[src/rtl/stream_demux_1x2.sv]
// rtl/stream_demux_1x2.sv - 1-to-2 stream demultiplexer steering each word into one of two output FIFOs
module stream_demux_1x2 #(
    parameter  int WIDTH = 32,
    parameter  int DEPTH = 2,
    localparam int CW    = $clog2(DEPTH) + 1
) (
    input  logic             Clk,
    input  logic             Reset,
    input  logic [WIDTH-1:0] in_data,
    input  logic             in_sel,
    input  logic             in_valid,
    output logic             in_ready,
    output logic [WIDTH-1:0] outA_data,
    output logic             outA_valid,
    input  logic             outA_ready,
    output logic [WIDTH-1:0] outB_data,
    output logic             outB_valid,
    input  logic             outB_ready,
    output logic [CW-1:0]    countA,
    output logic [CW-1:0]    countB
);
    localparam int PW = (DEPTH > 1) ? $clog2(DEPTH) : 1;

    // Index 0 is FIFO A, index 1 is FIFO B.
    logic [WIDTH-1:0] r_mem [2][DEPTH];
    logic [PW-1:0]    r_wr  [2];
    logic [PW-1:0]    r_rd  [2];
    logic [CW-1:0]    r_cnt [2];

    logic [1:0] w_sel_onehot;
    logic [1:0] w_full;
    logic [1:0] w_valid;
    logic [1:0] w_push;
    logic [1:0] w_pop;
    logic [1:0] w_out_ready;

    always_comb begin
        w_sel_onehot = in_sel ? 2'b10 : 2'b01;
        w_out_ready  = {outB_ready, outA_ready};
        for (int i = 0; i < 2; i++) begin
            w_full[i]  = (r_cnt[i] == CW'(DEPTH));
            w_valid[i] = (r_cnt[i] != '0);
        end
        // Readiness depends only on occupancy, so a same-cycle pop never frees a full FIFO.
        in_ready = ~|(w_full & w_sel_onehot);
        w_push   = {2{in_valid & in_ready}} & w_sel_onehot;
        w_pop    = w_valid & w_out_ready;
    end

    always_ff @(posedge Clk or posedge Reset) begin
        if (Reset) begin
            for (int i = 0; i < 2; i++) begin
                r_wr[i]  <= '0;
                r_rd[i]  <= '0;
                r_cnt[i] <= '0;
            end
        end else begin
            for (int i = 0; i < 2; i++) begin
                if (w_push[i])
                    r_wr[i] <= r_wr[i] + PW'(1);
                if (w_pop[i])
                    r_rd[i] <= r_rd[i] + PW'(1);
                if (w_push[i] && !w_pop[i])
                    r_cnt[i] <= r_cnt[i] + CW'(1);
                else if (w_pop[i] && !w_push[i])
                    r_cnt[i] <= r_cnt[i] - CW'(1);
            end
        end
    end

    // Storage needs no reset: data outputs are masked to zero while a FIFO is empty.
    always_ff @(posedge Clk) begin
        for (int i = 0; i < 2; i++) begin
            if (w_push[i])
                r_mem[i][r_wr[i]] <= in_data;
        end
    end

    assign outA_valid = w_valid[0];
    assign outB_valid = w_valid[1];
    assign outA_data  = w_valid[0] ? r_mem[0][r_rd[0]] : '0;
    assign outB_data  = w_valid[1] ? r_mem[1][r_rd[1]] : '0;
    assign countA     = r_cnt[0];
    assign countB     = r_cnt[1];

endmodule

[config.mk]
export PLATFORM = asap7
export DESIGN_NAME = stream_demux_1x2
export DESIGN_NICKNAME = d
export VERILOG_FILES = /design/src/rtl/stream_demux_1x2.sv
export SDC_FILE = /design/constraint.sdc
export NUM_CORES = 1
export LEC_CHECK = 0
export ABC_CLOCK_PERIOD_IN_PS = 190
export BUFFER_PORTS_ARGS = -buffer_cell BUFx4_ASAP7_75t_R
export CAP_MARGIN = 20
export CORE_MARGIN = 1
export CORE_UTILIZATION = 55
export CORNER = BC
export CTS_CLUSTER_DIAMETER = 30
export DETAILED_ROUTE_END_ITERATION = 12
export GPL_ROUTABILITY_DRIVEN = 0
export GPL_TIMING_DRIVEN = 0
export MAX_ROUTING_LAYER = M5
export PLACE_DENSITY_LB_ADDON = 0.25
export SYNTH_ARGS = -nofsm -noshare
export SYNTH_HDL_FRONTEND = slang
export SYNTH_SLANG_ARGS = --single-unit
[constraint.sdc]
# times in ps, capacitances in fF
create_clock -name Clk -period 190 [get_ports Clk]
set_input_delay 28.5 -clock Clk [delete_from_list [all_inputs] [get_ports Clk]]
set_output_delay 28.5 -clock Clk [all_outputs]
set_load 10 [all_outputs]
======== Word-level counts from Yosys, hierarchy flattened ========
Memory sizes are Yosys's and may differ from the RTL's.
Cells that the tools add are included.
Widths: inputs -> output; s select.
word-level totals
  memories kept ........................... 1
  bits in writable memories ............... 128
  register bits after elaboration ......... 8
  bits in latches ......................... 0
  bits in read-only memories .............. 0
  output and inout bits ................... 71
operators by class
  equality and inequality tests ........... 2
  $mul .................................... 0
  div/mod/pow operators ................... 0
  bitwise operators ....................... 8
  mux-type cells .......................... 24
  $lt $le $gt $ge ......................... 6
  reduce and logical (&&, ||, !) cells .... 17
  add/subtract/negate cells ............... 8
  shifts and indexed selects .............. 0
memories
  name   depth  bits a word  read ports  clocked after memory_dff  write ports  RTL line  text
  r_mem  2      64           2           0                         1            25        logic [WIDTH-1:0] r_mem [2][DEPTH];
operators by type and width
  kind                 number
  $mux 32              10
  $mux 64              4
  $demux 32 s1         2
  $reduce_or 64->1     1
  $mux 2               5
  $ge 2x2->1 const B   4
  $not 1->2            4
  $reduce_bool 2->1    4
  $and 2x2->2          3
  $logic_and 1x1->1    6
  $logic_not 1->1      5
  $add 1x1->1 const B  4
  $add 2x1->2 const B  2
  $eq 2x2->1 const B   2
  $lt 2x1->1 const B   2
  $sub 2x1->2 const B  2
  $mux 1               3
  $reduce_or 2->1      1
  $and 1x1->1          1

======== Logic depth before layout (Yosys ltp) ========
Gate-level depths: netlist of run 1.
  word-level depth ........................ 10
  gate-level depth with buffers ........... 7
  mapped depth without buffers ............ 4

======== Worst setup path after synthesis of run 1 ========
Ideal clock, no wire load.
  path kind ............................... reg-to-reg
  from .................................... register r_cnt, in the netlist countA[0]
  to ...................................... memory r_mem[0][0] in the netlist's numbering
  period minus slack after synthesis ...... 196.2 ps
  data arrival time ....................... 181.1 ps
  path slack .............................. -6.2 ps
  setup time .............................. 15.1 ps
  cell stages (with the launch flop) ...... 7
  required time ........................... 174.9 ps
  path buffers ............................ 2
  cells stage by stage .................... DFFASRHQNx1 INVx2 OA211x2 BUFx12f BUFx12f AND3x1 AO21x2
between the ends
  word-level cells in the longest chain between the ends .. 10
  elaborated cells on any way between the ends .. 13
  classes of those cells .................. 1 x eq/ne; 6 x mux; 3 x bitwise; 3 x reduce/logical
ends and longest elaborated chain
  item                                         RTL line  text
  from (decl)                                  28        logic [CW-1:0] r_cnt [2];
  from (signal, indexed assignment)            64        r_cnt[i] <= r_cnt[i] + CW'(1);
  from (signal, indexed assignment)            66        r_cnt[i] <= r_cnt[i] - CW'(1);
  $eq 2x2->1 *                                 41        w_full[i] = (r_cnt[i] == CW'(DEPTH));
  $and 2x2->2 *                                45        in_ready = ~|(w_full & w_sel_onehot);
  $reduce_or 2->1 *                            45
  $logic_not 1->1 *                            45
  $and 1x1->1 *                                46        w_push = {2{in_valid & in_ready}} & w_sel_onehot;
  $and 2x2->2 *                                46
  $mux 1                                       74        if (w_push[i])
  $mux 64 (implied by the code)                75        r_mem[i][r_wr[i]] <= in_data;
  $reduce_or 64->1 (no line)                   n/a
  $mux 1 (no line) or $mux 64 (tied branches)  n/a
  to (decl)                                    25
Mark *: on every way between the ends. The rest lies on a longest branch, timed or not.

======== Worst setup path in the final report of run 1 ========
  from .................................... register r_rd[1] in the netlist's numbering
  to ...................................... output port outA_data[11]
between the ends
  word-level cells in the longest chain between the ends .. 5
ends and longest elaborated chain
  item                                         RTL line  text
  from (decl)                                  27        logic [PW-1:0] r_rd [2];
  from (signal, indexed assignment)            62        r_rd[i] <= r_rd[i] + PW'(1);
  $not 1->2 (implied by the code)              81        assign outA_data = w_valid[0] ? r_mem[0][r_rd[0]] : '0;
  $mux 32 (implied by the code) (3 in series)  81
  $mux 32                                      81
  to (decl)                                    13        output logic [WIDTH-1:0] outA_data,
No other way between the ends. The select of a mux whose other input is x is not followed.

==> flow_metrics.py, run 1 <==
metrics = {
    "detailed_routing": {
        "postRouteAntennaNets": 0,
        "m3RoutedLength_um": 1364,
        "wl_m2_um": 899,
        "viasPerCell": 7.327,
        "drt-total-wl_um": 2695,
        "drt_first_pass_iters": 4,
        "wl_m4_um": 322,
        "detailroute.via_count": 8155,
        "route.detailed.wl_per_inst_um": 2.421,
        "drt_iter0_markers": 167,
        "drc": 0,
    },
    "setup_path": {
        "category_of_cells_accounting_for_the_largest_share_of_critical_path_delay": "buffers and inverters",
        "crit_path_top_delay_cell": "DFFASRHQNx1",
        "worst_path_most_repeated_cell": "BUFx6f",
        "start_kind": "register",
        "cp_cell_sequence": "BUFx6f, BUFx12f, NAND2x1, OA211x2, BUFx6f",
        "critical_path.endpoint_type": "output pin",
        "worstSetupPathType": "reg2out",
        "worstSetupStartpoint": "r_rd[1]",
        "r2r_end": "r_mem[0][99]",
        "crit_arrival_ps": 207,
        "critPathMaxStageDelay_ps": 45,
        "path_max_fanout": 10,
        "cp_num_buf_inv": 3,
        "crit_cells": 5,
        "cp-endpoint": "outA_data[11]",
        "number_of_cell_instances_on_the_worst_register_to_register_path": 10,
        "ff_to_ff_start": "countB[1]",
        "r2r_slack_ps": -30,
        "timing.critical_path.required_ps": 162,
    },
    "yosys": {
        "synth.area.top_cells": "DFFHQNx1 40%, NAND2x1 10%, OA211x2 8.3%",
        "synthDominantCellAreaShare": 0.4046,
        "synthDistinctLibCells": 26,
        "synth_warnings": 1,
        "synth_seq_cells": 136,
        "synth.most_common_cell": "DFFHQNx1",
        "syn-instance-count": 722,
        "seq_area_frac_synth": 0.4374,
        "mean_cell_area_of_the_mapped_netlist_um2": 0.1278,
        "synth_flop_cell": "DFFHQNx1",
        "synth_top_cell_by_area": "DFFHQNx1",
        "syn_area_um2": 92.26,
        "synth.cells.most_frequent": "128 x DFFHQNx1, 105 x NAND2x1, 102 x INVx1",
        "asyncSetResetFlopFracSynth": 0.05882,
    },
    "global_routing": {
        "gr-total-overflow": 0,
        "global_route_usage_over_all_layers": 0.1595,
        "first_global_vias": 6970,
        "wire_length_of_the_first_global_routing_pass_um": 3463,
        "grt_max_degree": 17,
    },
    "run_status": {
        "run_status": "finished with violations",
        "violations": "negative setup slack",
    },
    "clocking": {
        "clock_latency_ps": 63,
        "clock_tree.root_cell": "BUFx4",
        "cts_htree_levels": 4,
        "ctsLongestPathBuffers": 2,
        "tritoncts_num_sinks": 136,
        "clock_pin_slew_of_the_registers_on_the_worst_case_setup_and_hold_paths_ps": 12,
        "tritoncts": "built",
        "cts_inserted_buffers": 17,
    },
    "placed_design": {
        "place.detailed.instances": 929,
        "place_hpwl_um": 1509,
        "numPortBuffers": 106,
    },
    "power_and_ir_drop": {
        "leakagePower_nw": 95.89,
        "share_comb_of_total_power": 0.554,
        "finalPower_mw": 8.420,
        "internal_power_mw": 5.166,
        "ir_drop_worst_case_vdd_mv": 13.62,
        "p_per_area_nw_per_um2": 62070,
        "power.clock.fraction": 0.150,
        "power.share.switching": 0.3864,
        "share_seq_of_total_power": 0.296,
        "power.switching_mw": 3.254,
    },
    "sta": {
        "worstMarginPinSlew_ps": 55.87,
        "achievable-frequency_mhz": 4242,
        "drv_slew": 0,
        "worst_clock_skew_ps": 4.953,
        "final_critical_path_required_period_ps": 235.7,
        "rsz0062_at_grt": "yes",
        "finalHoldViolations": 0,
        "final.setup.tns_ps": -4639,
        "final-setup-viol-count": 185,
        "slew-limit-headroom": 0.8254,
        "final_critical_path_setup_slack_ps": -45.73,
        "final_cycle_share": 1.241,
    },
    "flow_run": {
        "max_cap_viol_count": 0,
    },
    "layout": {
        "filler_cell_count": 565,
        "syn_to_final_growth_pct": 47.03,
        "final_cell_count_no_fill": 1113,
        "layout-drive-gt1-share": 0.5496,
        "final_core_utilization": 0.8283,
        "fin_nets": 1044,
        "antenna_cells": 0,
    },
    "floorplanning": {
        "floorplan_core_area_um2": 163.8,
        "start_util": 0.5633,
        "ioPinCount": 109,
        "placement_rows": 47,
        "die_w_um": 14.95,
        "design.die.area_um2": 223.5,
        "die_extent_in_y_um": 14.95,
    },
    "worst_hold_path": {
        "worst_hold_path_type": "in2reg",
    },
}
## how the worst min path moves through the flow
stage	to	slack [ps]	cells after the start	startpoint
6_report	r_mem[0][102]	3	3	in_data[6]
5_1_grt	r_mem[0][74]	0.1	3	in_data[10]
4_1_cts	r_mem[0][104]	0.1	3	in_data[8]
3_5_place_dp	r_mem[0][75]	45	2	r_mem[0][75]
3_3_place_gp	r_mem[0][89]	45	2	r_mem[0][89]
2_1_floorplan	countA[0]	26	1	Reset
## power by group through the flow
stage / clock network (mW) / logic (mW) / registers (mW)
global placement: 0 / 3.73 / 2.46
floorplan: 0 / 2.98 / 2.43
finish: 1.26 / 4.67 / 2.49
CTS: 1.26 / 4.32 / 2.44
detailed placement: 0 / 3.76 / 2.47
global route: 1.29 / 4.78 / 2.52
## tightest hold or removal path, cell delays in order
cell	delay [ps]
BUFx2	10
BUFx4	19
AO21x1	16
## per-stage QoR
step                      cell area (µm²)  worst slack [ps]  hold WS [ps]
after global placement              106.1            -12.85         44.92
after detailed placement            106.1            -14.77         44.74
final                               135.7            -45.73         2.610
after CTS                           123.6            -47.06        0.1463
after global routing                135.7            -50.63        0.1317
after floorplan                     92.58            -1.117         25.77
## layer usage
layer  global-route usage  up-vias  share of wire
M1                      -     2932              -
M2                 0.2683     4346           0.33
M3                 0.2579      753           0.51
M4                0.03001      124           0.12
M5                0.03762        0          0.040
M6                      -        0              0
M7                      -        -              0
## timing repair
| action | CTS | global route |
|---|---|---|
| setup endpoints to repair | 71 | 197 |
| gates resized for setup | 212 | 134 |
| endpoints found under the hold margin | 140 | 29 |
| gates cloned | 5 | 27 |
| setup buffers | 15 | 28 |
| pin swaps | 18 | 48 |
| hold buffers | 59 | 20 |
## sequential cells by signal, indices dropped and copies added (netlist names)
register / cells
r_wr: 2
r_rd: 2
r_mem: 128
countA: 2
countB: 2
## layout by cell type, fill, tap and decap left out
| master | count |
|---|---|
| AND2x2 | 3 |
| AND3x1 | 69 |
| AO211x2 | 3 |
| AO21x1 | 32 |
| AO21x2 | 68 |
| AO221x1 | 2 |
| AO32x1 | 2 |
| BUFx10 | 16 |
| BUFx12 | 5 |
| BUFx12f | 25 |
| BUFx2 | 92 |
| BUFx24 | 1 |
| BUFx3 | 28 |
| BUFx4 | 44 |
| BUFx4f | 17 |
| BUFx6f | 114 |
| DFFASRHQNx1 | 8 |
| DFFHQNx1 | 128 |
| INVx1 | 101 |
| INVx3 | 2 |
| INVx4 | 3 |
| INVx5 | 1 |
| INVx6 | 1 |
| NAND2x1 | 85 |
| NAND2x2 | 21 |
| NOR2x1 | 21 |
| NOR2x2 | 13 |
| OA211x2 | 66 |
| OA21x2 | 33 |
| OR3x1 | 2 |
| OR4x1 | 1 |
| TIEHIx1 | 8 |
| XNOR2x2 | 3 |
| XOR2x2 | 1 |
## cell type report
class                      instances  area (µm²)  area share
buffer                            56       8.952     0.06599
tap                               94       2.741     0.02021
clock buffer                      30       5.701     0.04203
timing repair buffer             256       29.03      0.2140
sequential                       136       40.36      0.2975
tie                                8      0.3499    0.002580
inverter                         106       4.899     0.03611
clock inverter                     2      0.1458    0.001075
multi-input combinational        425       43.48      0.3205
## cells by family (layout without fill, tap and decap cells)
kind of cell / count (synthesis) / after routing / synth area share
and+or+nand+nor: 214 / 215 / 0.2031
xor gates and xnor gates: 4 / 4 / 0.006953
AOI/OAI and AO/OA: 204 / 206 / 0.2337
DFF: 136 / 136 / 0.4374
buffers and inverters: 163 / 450 / 0.1184
other: 1 / 8 / 0.0004741
Power figures use the tool's default switching activity.
==> inputs of run 2 (changes only) <==
- ABC_AREA: default -> 1
- BUFFER_PORTS_ARGS: -buffer_cell BUFx4_ASAP7_75t_R -> default
- DONT_BUFFER_PORTS: default -> 1
- GPL_TIMING_DRIVEN: 0 -> default
==> flow_metrics.py, run 2 <==
metrics = {
    "run_status": {
        "run_status": "finished with violations",
        "violations": "negative setup slack",
    },
    "setup_path": {
        "crit_path_top_delay_cell": "DFFASRHQNx1",
        "crit_arrival_ps": 202,
        "r2r_slack_ps": -22,
        "worstSetupPathType": "reg2out",
        "path_max_fanout": 5,
        "critPathMaxStageDelay_ps": 42,
        "category_of_cells_accounting_for_the_largest_share_of_critical_path_delay": "buffers and inverters",
        "worst_path_most_repeated_cell": "BUFx6f",
        "r2r_end": "r_mem[0][83]",
        "start_kind": "register",
        "timing.critical_path.required_ps": 162,
        "ff_to_ff_start": "countB[1]",
        "cp_cell_sequence": "BUFx6f, BUFx6f, BUFx16f, NAND2x2, OA211x2",
        "critical_path.endpoint_type": "output pin",
        "number_of_cell_instances_on_the_worst_register_to_register_path": 9,
        "cp_num_buf_inv": 3,
    },
    "detailed_routing": {
        "route.detailed.wl_per_inst_um": 2.323,
        "drt_iter0_markers": 99,
        "drt_first_pass_iters": 4,
        "drt-total-wl_um": 2639,
        "postRouteAntennaNets": 0,
        "drc": 0,
        "detailroute.via_count": 7880,
        "viasPerCell": 6.937,
    },
    "power_and_ir_drop": {
        "finalPower_mw": 8.708,
        "ir_drop_worst_case_vdd_mv": 15.26,
        "p_per_area_nw_per_um2": 63120,
        "leakagePower_nw": 99.63,
    },
    "global_routing": {
        "wire_length_of_the_first_global_routing_pass_um": 3508,
        "top_usage_layer": "M3",
        "grt_max_degree": 37,
        "globalRoutem3Util": 0.2471,
        "global_route.usage.m4": 0.03703,
        "gr-usage-m2": 0.2380,
        "first_global_vias": 6909,
        "gr-total-overflow": 0,
        "global_route_usage_over_all_layers": 0.1492,
    },
    "clocking": {
        "ctsLongestPathBuffers": 2,
        "clock_tree.root_cell": "BUFx4",
        "clock_pin_slew_of_the_registers_on_the_worst_case_setup_and_hold_paths_ps": 11,
        "tritoncts": "built",
        "tritoncts_num_sinks": 136,
        "clock_latency_ps": 62,
        "cts_inserted_buffers": 17,
        "cts_htree_levels": 4,
    },
    "floorplanning": {
        "ioPinCount": 109,
        "placement_rows": 50,
        "die_w_um": 15.60,
        "design.die.area_um2": 243.5,
        "die_extent_in_y_um": 15.60,
        "floorplan_core_area_um2": 183.0,
        "start_util": 0.5563,
    },
    "yosys": {
        "synth_warnings": 1,
        "mean_cell_area_of_the_mapped_netlist_um2": 0.1247,
        "synth_flop_cell": "DFFHQNx1",
        "synth_top_cell_by_area": "DFFHQNx1",
        "synthDominantCellAreaShare": 0.3667,
        "synth.cells.most_frequent": "367 x NAND2x1, 128 x DFFHQNx1, 68 x INVx1",
        "synth.area.top_cells": "DFFHQNx1 37%, NAND2x1 32%, OA211x2 7.3%",
        "synth.most_common_cell": "NAND2x1",
        "asyncSetResetFlopFracSynth": 0.05882,
        "seq_area_frac_synth": 0.3965,
        "syn-instance-count": 816,
        "syn_area_um2": 101.8,
        "synthDistinctLibCells": 22,
        "synth_seq_cells": 136,
    },
    "layout": {
        "layout-drive-gt1-share": 0.4633,
        "most_common_library_cell_in_the_layout_ignoring_fill_and_taps": "NAND2x1",
        "final_area_um2": 138.0,
        "antenna_cells": 0,
        "syn_to_final_growth_pct": 35.54,
        "final_core_utilization": 0.7539,
        "layout.cells.most_common_list": "264 x NAND2x1, 129 x NAND2x2, 128 x DFFHQNx1",
        "largest_register_ffs": 128,
        "fin_nets": 1061,
    },
    "sta": {
        "rsz0062_at_grt": "yes",
        "worst_clock_skew_ps": 4.197,
        "final_cycle_share": 1.216,
        "final_critical_path_setup_slack_ps": -40.95,
        "achievable-frequency_mhz": 4330,
        "final_critical_path_required_period_ps": 231.0,
        "finalHoldViolations": 0,
        "final-setup-viol-count": 173,
        "worstMarginPinSlew_ps": 72.59,
        "final.setup.tns_ps": -3209,
        "slew-limit-headroom": 0.7732,
        "drv_slew": 0,
    },
    "worst_hold_path": {
        "hold-path-cell-count": 4,
        "hold_end": "r_mem[0][3]",
        "min-delay-start": "in_data[3]",
        "worst_hold_path_type": "in2reg",
    },
    "placed_design": {
        "place_worst_setup_slack_ps": -0.9700,
        "placedInstanceArea_um2": 104.6,
        "place_hpwl_um": 1413,
        "numPortBuffers": 0,
    },
    "flow_run": {
        "max_cap_viol_count": 0,
    },
}
==> run 2: cell count changes in the layout (fill, tap and decap cells not counted), sizes merged, moves of 29 or more <==
cell	before	now
BUF	342	260
OA21	33	0
NAND2	106	393
AO21	100	66
AND3	69	0
INV	108	79
==> run 2: worst min-delay path: stages <==
cell,delay [ps]
BUFx2,11
BUFx2,18
NAND2x1,11
NAND2x1,6
==> run 2: final cells by class <==
class / count / area, µm²
sequential: 136 / 40.36
tie: 8 / 0.3499
tap: 100 / 2.916
clock buffer: 26 / 5.570
clock inverter: 6 / 0.4957
timing repair buffer: 234 / 26.00
fill: 785 / 45.02
inverter: 73 / 3.339
multi-input combinational: 553 / 58.93
==> run 2: how the worst max path moves through the flow <==
stage / end / cells after the start / start
5_1_grt: outA_data[19] / 5 / r_rd[1]
6_report: outA_data[19] / 5 / r_rd[1]
4_1_cts: outA_data[19] / 4 / r_rd[1]
3_5_place_dp: r_mem[0][23] / 6 / countA[1]
2_1_floorplan: r_mem[0][65] / 7 / countB[0]
3_3_place_gp: r_mem[0][22] / 6 / countA[1]
==> run 2: kinds of logic (layout without fill, tap and decap cells) <==
group | Yosys count | in the layout | synth area share
other | 1 | 8 | 0.0004297
flip-flops | 136 | 136 | 0.3965
XOR/XNOR | 6 | 6 | 0.009454
AO/OA/AOI/OAI | 138 | 138 | 0.1392
buffers and inverters | 126 | 339 | 0.08308
AND/OR/NAND/NOR | 409 | 409 | 0.3713
==> run 2: metrics by stage <==
stage	instances	hold slack, ps
4_1_cts	1074	0.3493
6_report	1136	1.435
3_3_place_gp	906	27.19
5_1_grt	1136	0.7050
2_1_floorplan	823	25.77
3_5_place_dp	906	28.07
==> run 2: repair_timing <==
action | 4_1_cts | 5_1_grt
pin swaps | 41 | 159
gates resized for setup | 22 | 203
endpoints found under the hold margin | 143 | 3
setup buffers | 12 | 35
gates cloned | 6 | 30
endpoints found under the setup margin | 67 | 177
hold buffers | 118 | 3
==> run 2: where the power goes <==
group,switching (mW),internal [mW]
clock,0.465,0.839
sequential,0.336,2.07
combinational,3.12,1.88
total,3.92,4.79
==> run 2: layer usage <==
layer  up-vias  wire (µm)
M3         523       1391
M4          80        308
M7           -          0
M5           0         77
M1        2942          -
M2        4335        861
M6           0          0
==> inputs of run 3 (changes only) <==
- PLACE_DENSITY: default -> 0.74
- PLACE_DENSITY_LB_ADDON: 0.25 -> default
==> flow_metrics.py, run 3 (synthesis results as in run 2) <==
metrics = {
    "power_and_ir_drop": {
        "power.share.switching": 0.4459,
        "internal_power_mw": 4.824,
        "share_seq_of_total_power": 0.274,
        "power.clock.fraction": 0.151,
        "ir_drop_worst_case_vdd_mv": 15.88,
        "leakagePower_nw": 99.14,
        "power.switching_mw": 3.881,
        "share_comb_of_total_power": 0.575,
        "p_per_area_nw_per_um2": 63450,
    },
    "layout": {
        "final_core_utilization": 0.7498,
        "antenna_cells": 0,
        "filler_cell_count": 739,
        "most_common_library_cell_in_the_layout_ignoring_fill_and_taps": "NAND2x1",
        "largest_register_ffs": 128,
        "fin_nets": 1076,
        "layout.cells.most_common_list": "305 x NAND2x1, 128 x DFFHQNx1, 125 x BUFx2",
        "layout-drive-gt1-share": 0.4314,
        "final_area_um2": 137.2,
        "syn_to_final_growth_pct": 34.79,
    },
    "detailed_routing": {
        "drt_iter0_markers": 129,
        "postRouteAntennaNets": 0,
        "drt_first_pass_iters": 4,
        "drt-total-wl_um": 2740,
        "wl_m4_um": 317,
        "detailroute.via_count": 7920,
        "m3RoutedLength_um": 1437,
        "wl_m2_um": 901,
        "route.detailed.wl_per_inst_um": 2.383,
        "viasPerCell": 6.887,
        "drc": 0,
    },
    "placed_design": {
        "place_worst_setup_slack_ps": 5.732,
        "place_hpwl_um": 1410,
        "numPortBuffers": 0,
        "placedInstanceArea_um2": 104.6,
    },
    "clocking": {
        "cts_htree_levels": 4,
        "clock_tree.root_cell": "BUFx4",
        "cts_inserted_buffers": 17,
        "ctsLongestPathBuffers": 2,
        "tritoncts_num_sinks": 136,
        "tritoncts": "built",
        "clock_pin_slew_of_the_registers_on_the_worst_case_setup_and_hold_paths_ps": 12,
        "clock_latency_ps": 62,
    },
    "floorplanning": {
        "die_extent_in_y_um": 15.60,
        "design.die.area_um2": 243.5,
        "floorplan_core_area_um2": 183.0,
        "ioPinCount": 109,
        "start_util": 0.5563,
        "die_w_um": 15.60,
        "placement_rows": 50,
    },
    "setup_path": {
        "timing.critical_path.required_ps": 162,
        "worstSetupPathType": "reg2out",
        "path_max_fanout": 8,
        "critPathMaxStageDelay_ps": 46,
        "crit_arrival_ps": 208,
        "critical_path.endpoint_type": "output pin",
        "category_of_cells_accounting_for_the_largest_share_of_critical_path_delay": "flip-flops",
        "start_kind": "register",
        "cp_num_buf_inv": 2,
        "crit_path_top_delay_cell": "DFFASRHQNx1",
        "cp_cell_sequence": "BUFx3, NAND2x2, BUFx6f, OA211x2",
    },
    "sta": {
        "final_critical_path_setup_slack_ps": -46.80,
        "final_critical_path_required_period_ps": 236.8,
        "finalHoldViolations": 0,
        "worst_clock_skew_ps": 3.777,
        "slew-limit-headroom": 0.8452,
        "worstMarginPinSlew_ps": 49.55,
        "rsz0062_at_grt": "yes",
        "achievable-frequency_mhz": 4223,
        "final_cycle_share": 1.246,
        "final-setup-viol-count": 198,
        "final.setup.tns_ps": -4682,
        "drv_slew": 0,
    },
    "global_routing": {
        "wire_length_of_the_first_global_routing_pass_um": 3651,
        "first_global_vias": 7072,
        "gr-total-overflow": 0,
        "global_route_usage_over_all_layers": 0.1557,
        "grt_max_degree": 35,
    },
    "worst_hold_path": {
        "worst_hold_path_type": "in2reg",
    },
    "flow_run": {
        "max_cap_viol_count": 0,
    },
    "run_status": {
        "violations": "negative setup slack",
        "run_status": "finished with violations",
    },
}
## run 3: cell type report
cell class | instances | area [µm²] | share of cell area
multi-input combinational | 553 | 56.54 | 0.4121
timing repair buffer | 249 | 27.64 | 0.2015
tie | 8 | 0.3499 | 0.002550
inverter | 73 | 3.339 | 0.02434
clock buffer | 25 | 5.526 | 0.04028
clock inverter | 6 | 0.5249 | 0.003826
tap | 100 | 2.916 | 0.02125
sequential | 136 | 40.36 | 0.2942
## run 3: final timing paths
| check | endpoint | start | slack [ps] | depth (start not counted) |
|---|---|---|---|---|
| max | outA_data[19] | countA[1] | -47 | 4 |
| min | r_mem[0][41] | in_data[9] | 2 | 4 |
| max reg2reg | r_mem[0][10] | countA[1] | -34 | 11 |
| min reg2reg | r_mem[0][54] | r_mem[0][54] | 44 | 2 |
| max in group asynchronous | r_wr[0] | Reset | 167 | 5 |
| min in group asynchronous | countA[1] | Reset | 5 | 5 |
## run 3: metal layers
metal,track usage,vias to the layer above,part of all wire
M1,-,2971,-
M2,0.2444,4307,0.33
M3,0.2633,557,0.52
M4,0.03993,85,0.12
M5,0.03147,0,0.030
M6,-,0,0
M7,-,-,0
## run 3: power by group through the flow
stage / clock network (mW) / registers [mW] / logic [mW]
final: 1.31 / 2.38 / 5.01
after global routing: 1.35 / 2.41 / 5.14
after CTS: 1.31 / 2.36 / 4.43
after detailed placement: 0 / 2.41 / 3.92
after global placement: 0 / 2.39 / 3.88
after floorplan: 0 / 2.36 / 3.63
## run 3: what timing repair did
action                                  4_1_cts  5_1_grt
hold buffers                                133       10
pin swaps                                    30      100
gates resized for setup                      43      161
cloned                                       10       21
setup buffers                                16       36
hold endpoints to repair                    143       13
endpoints found under the setup margin       67      150
## run 3: worst min-delay path, cell delays in order
cell and delay, ps:
BUFx2 11, BUFx2 17, NAND2x1 11, NAND2x1 6
## run 3: through the flow
| step | total power, mW | cells | hold WS, ps |
|---|---|---|---|
| 3_5_place_dp | 6.329 | 908 | 27.87 |
| 2_1_floorplan | 5.992 | 823 | 25.77 |
| 5_1_grt | 8.895 | 1150 | 0.4389 |
| 3_3_place_gp | 6.274 | 908 | 27.78 |
| 6_report | 8.706 | 1150 | 2.064 |
| 4_1_cts | 8.097 | 1098 | 0.07916 |
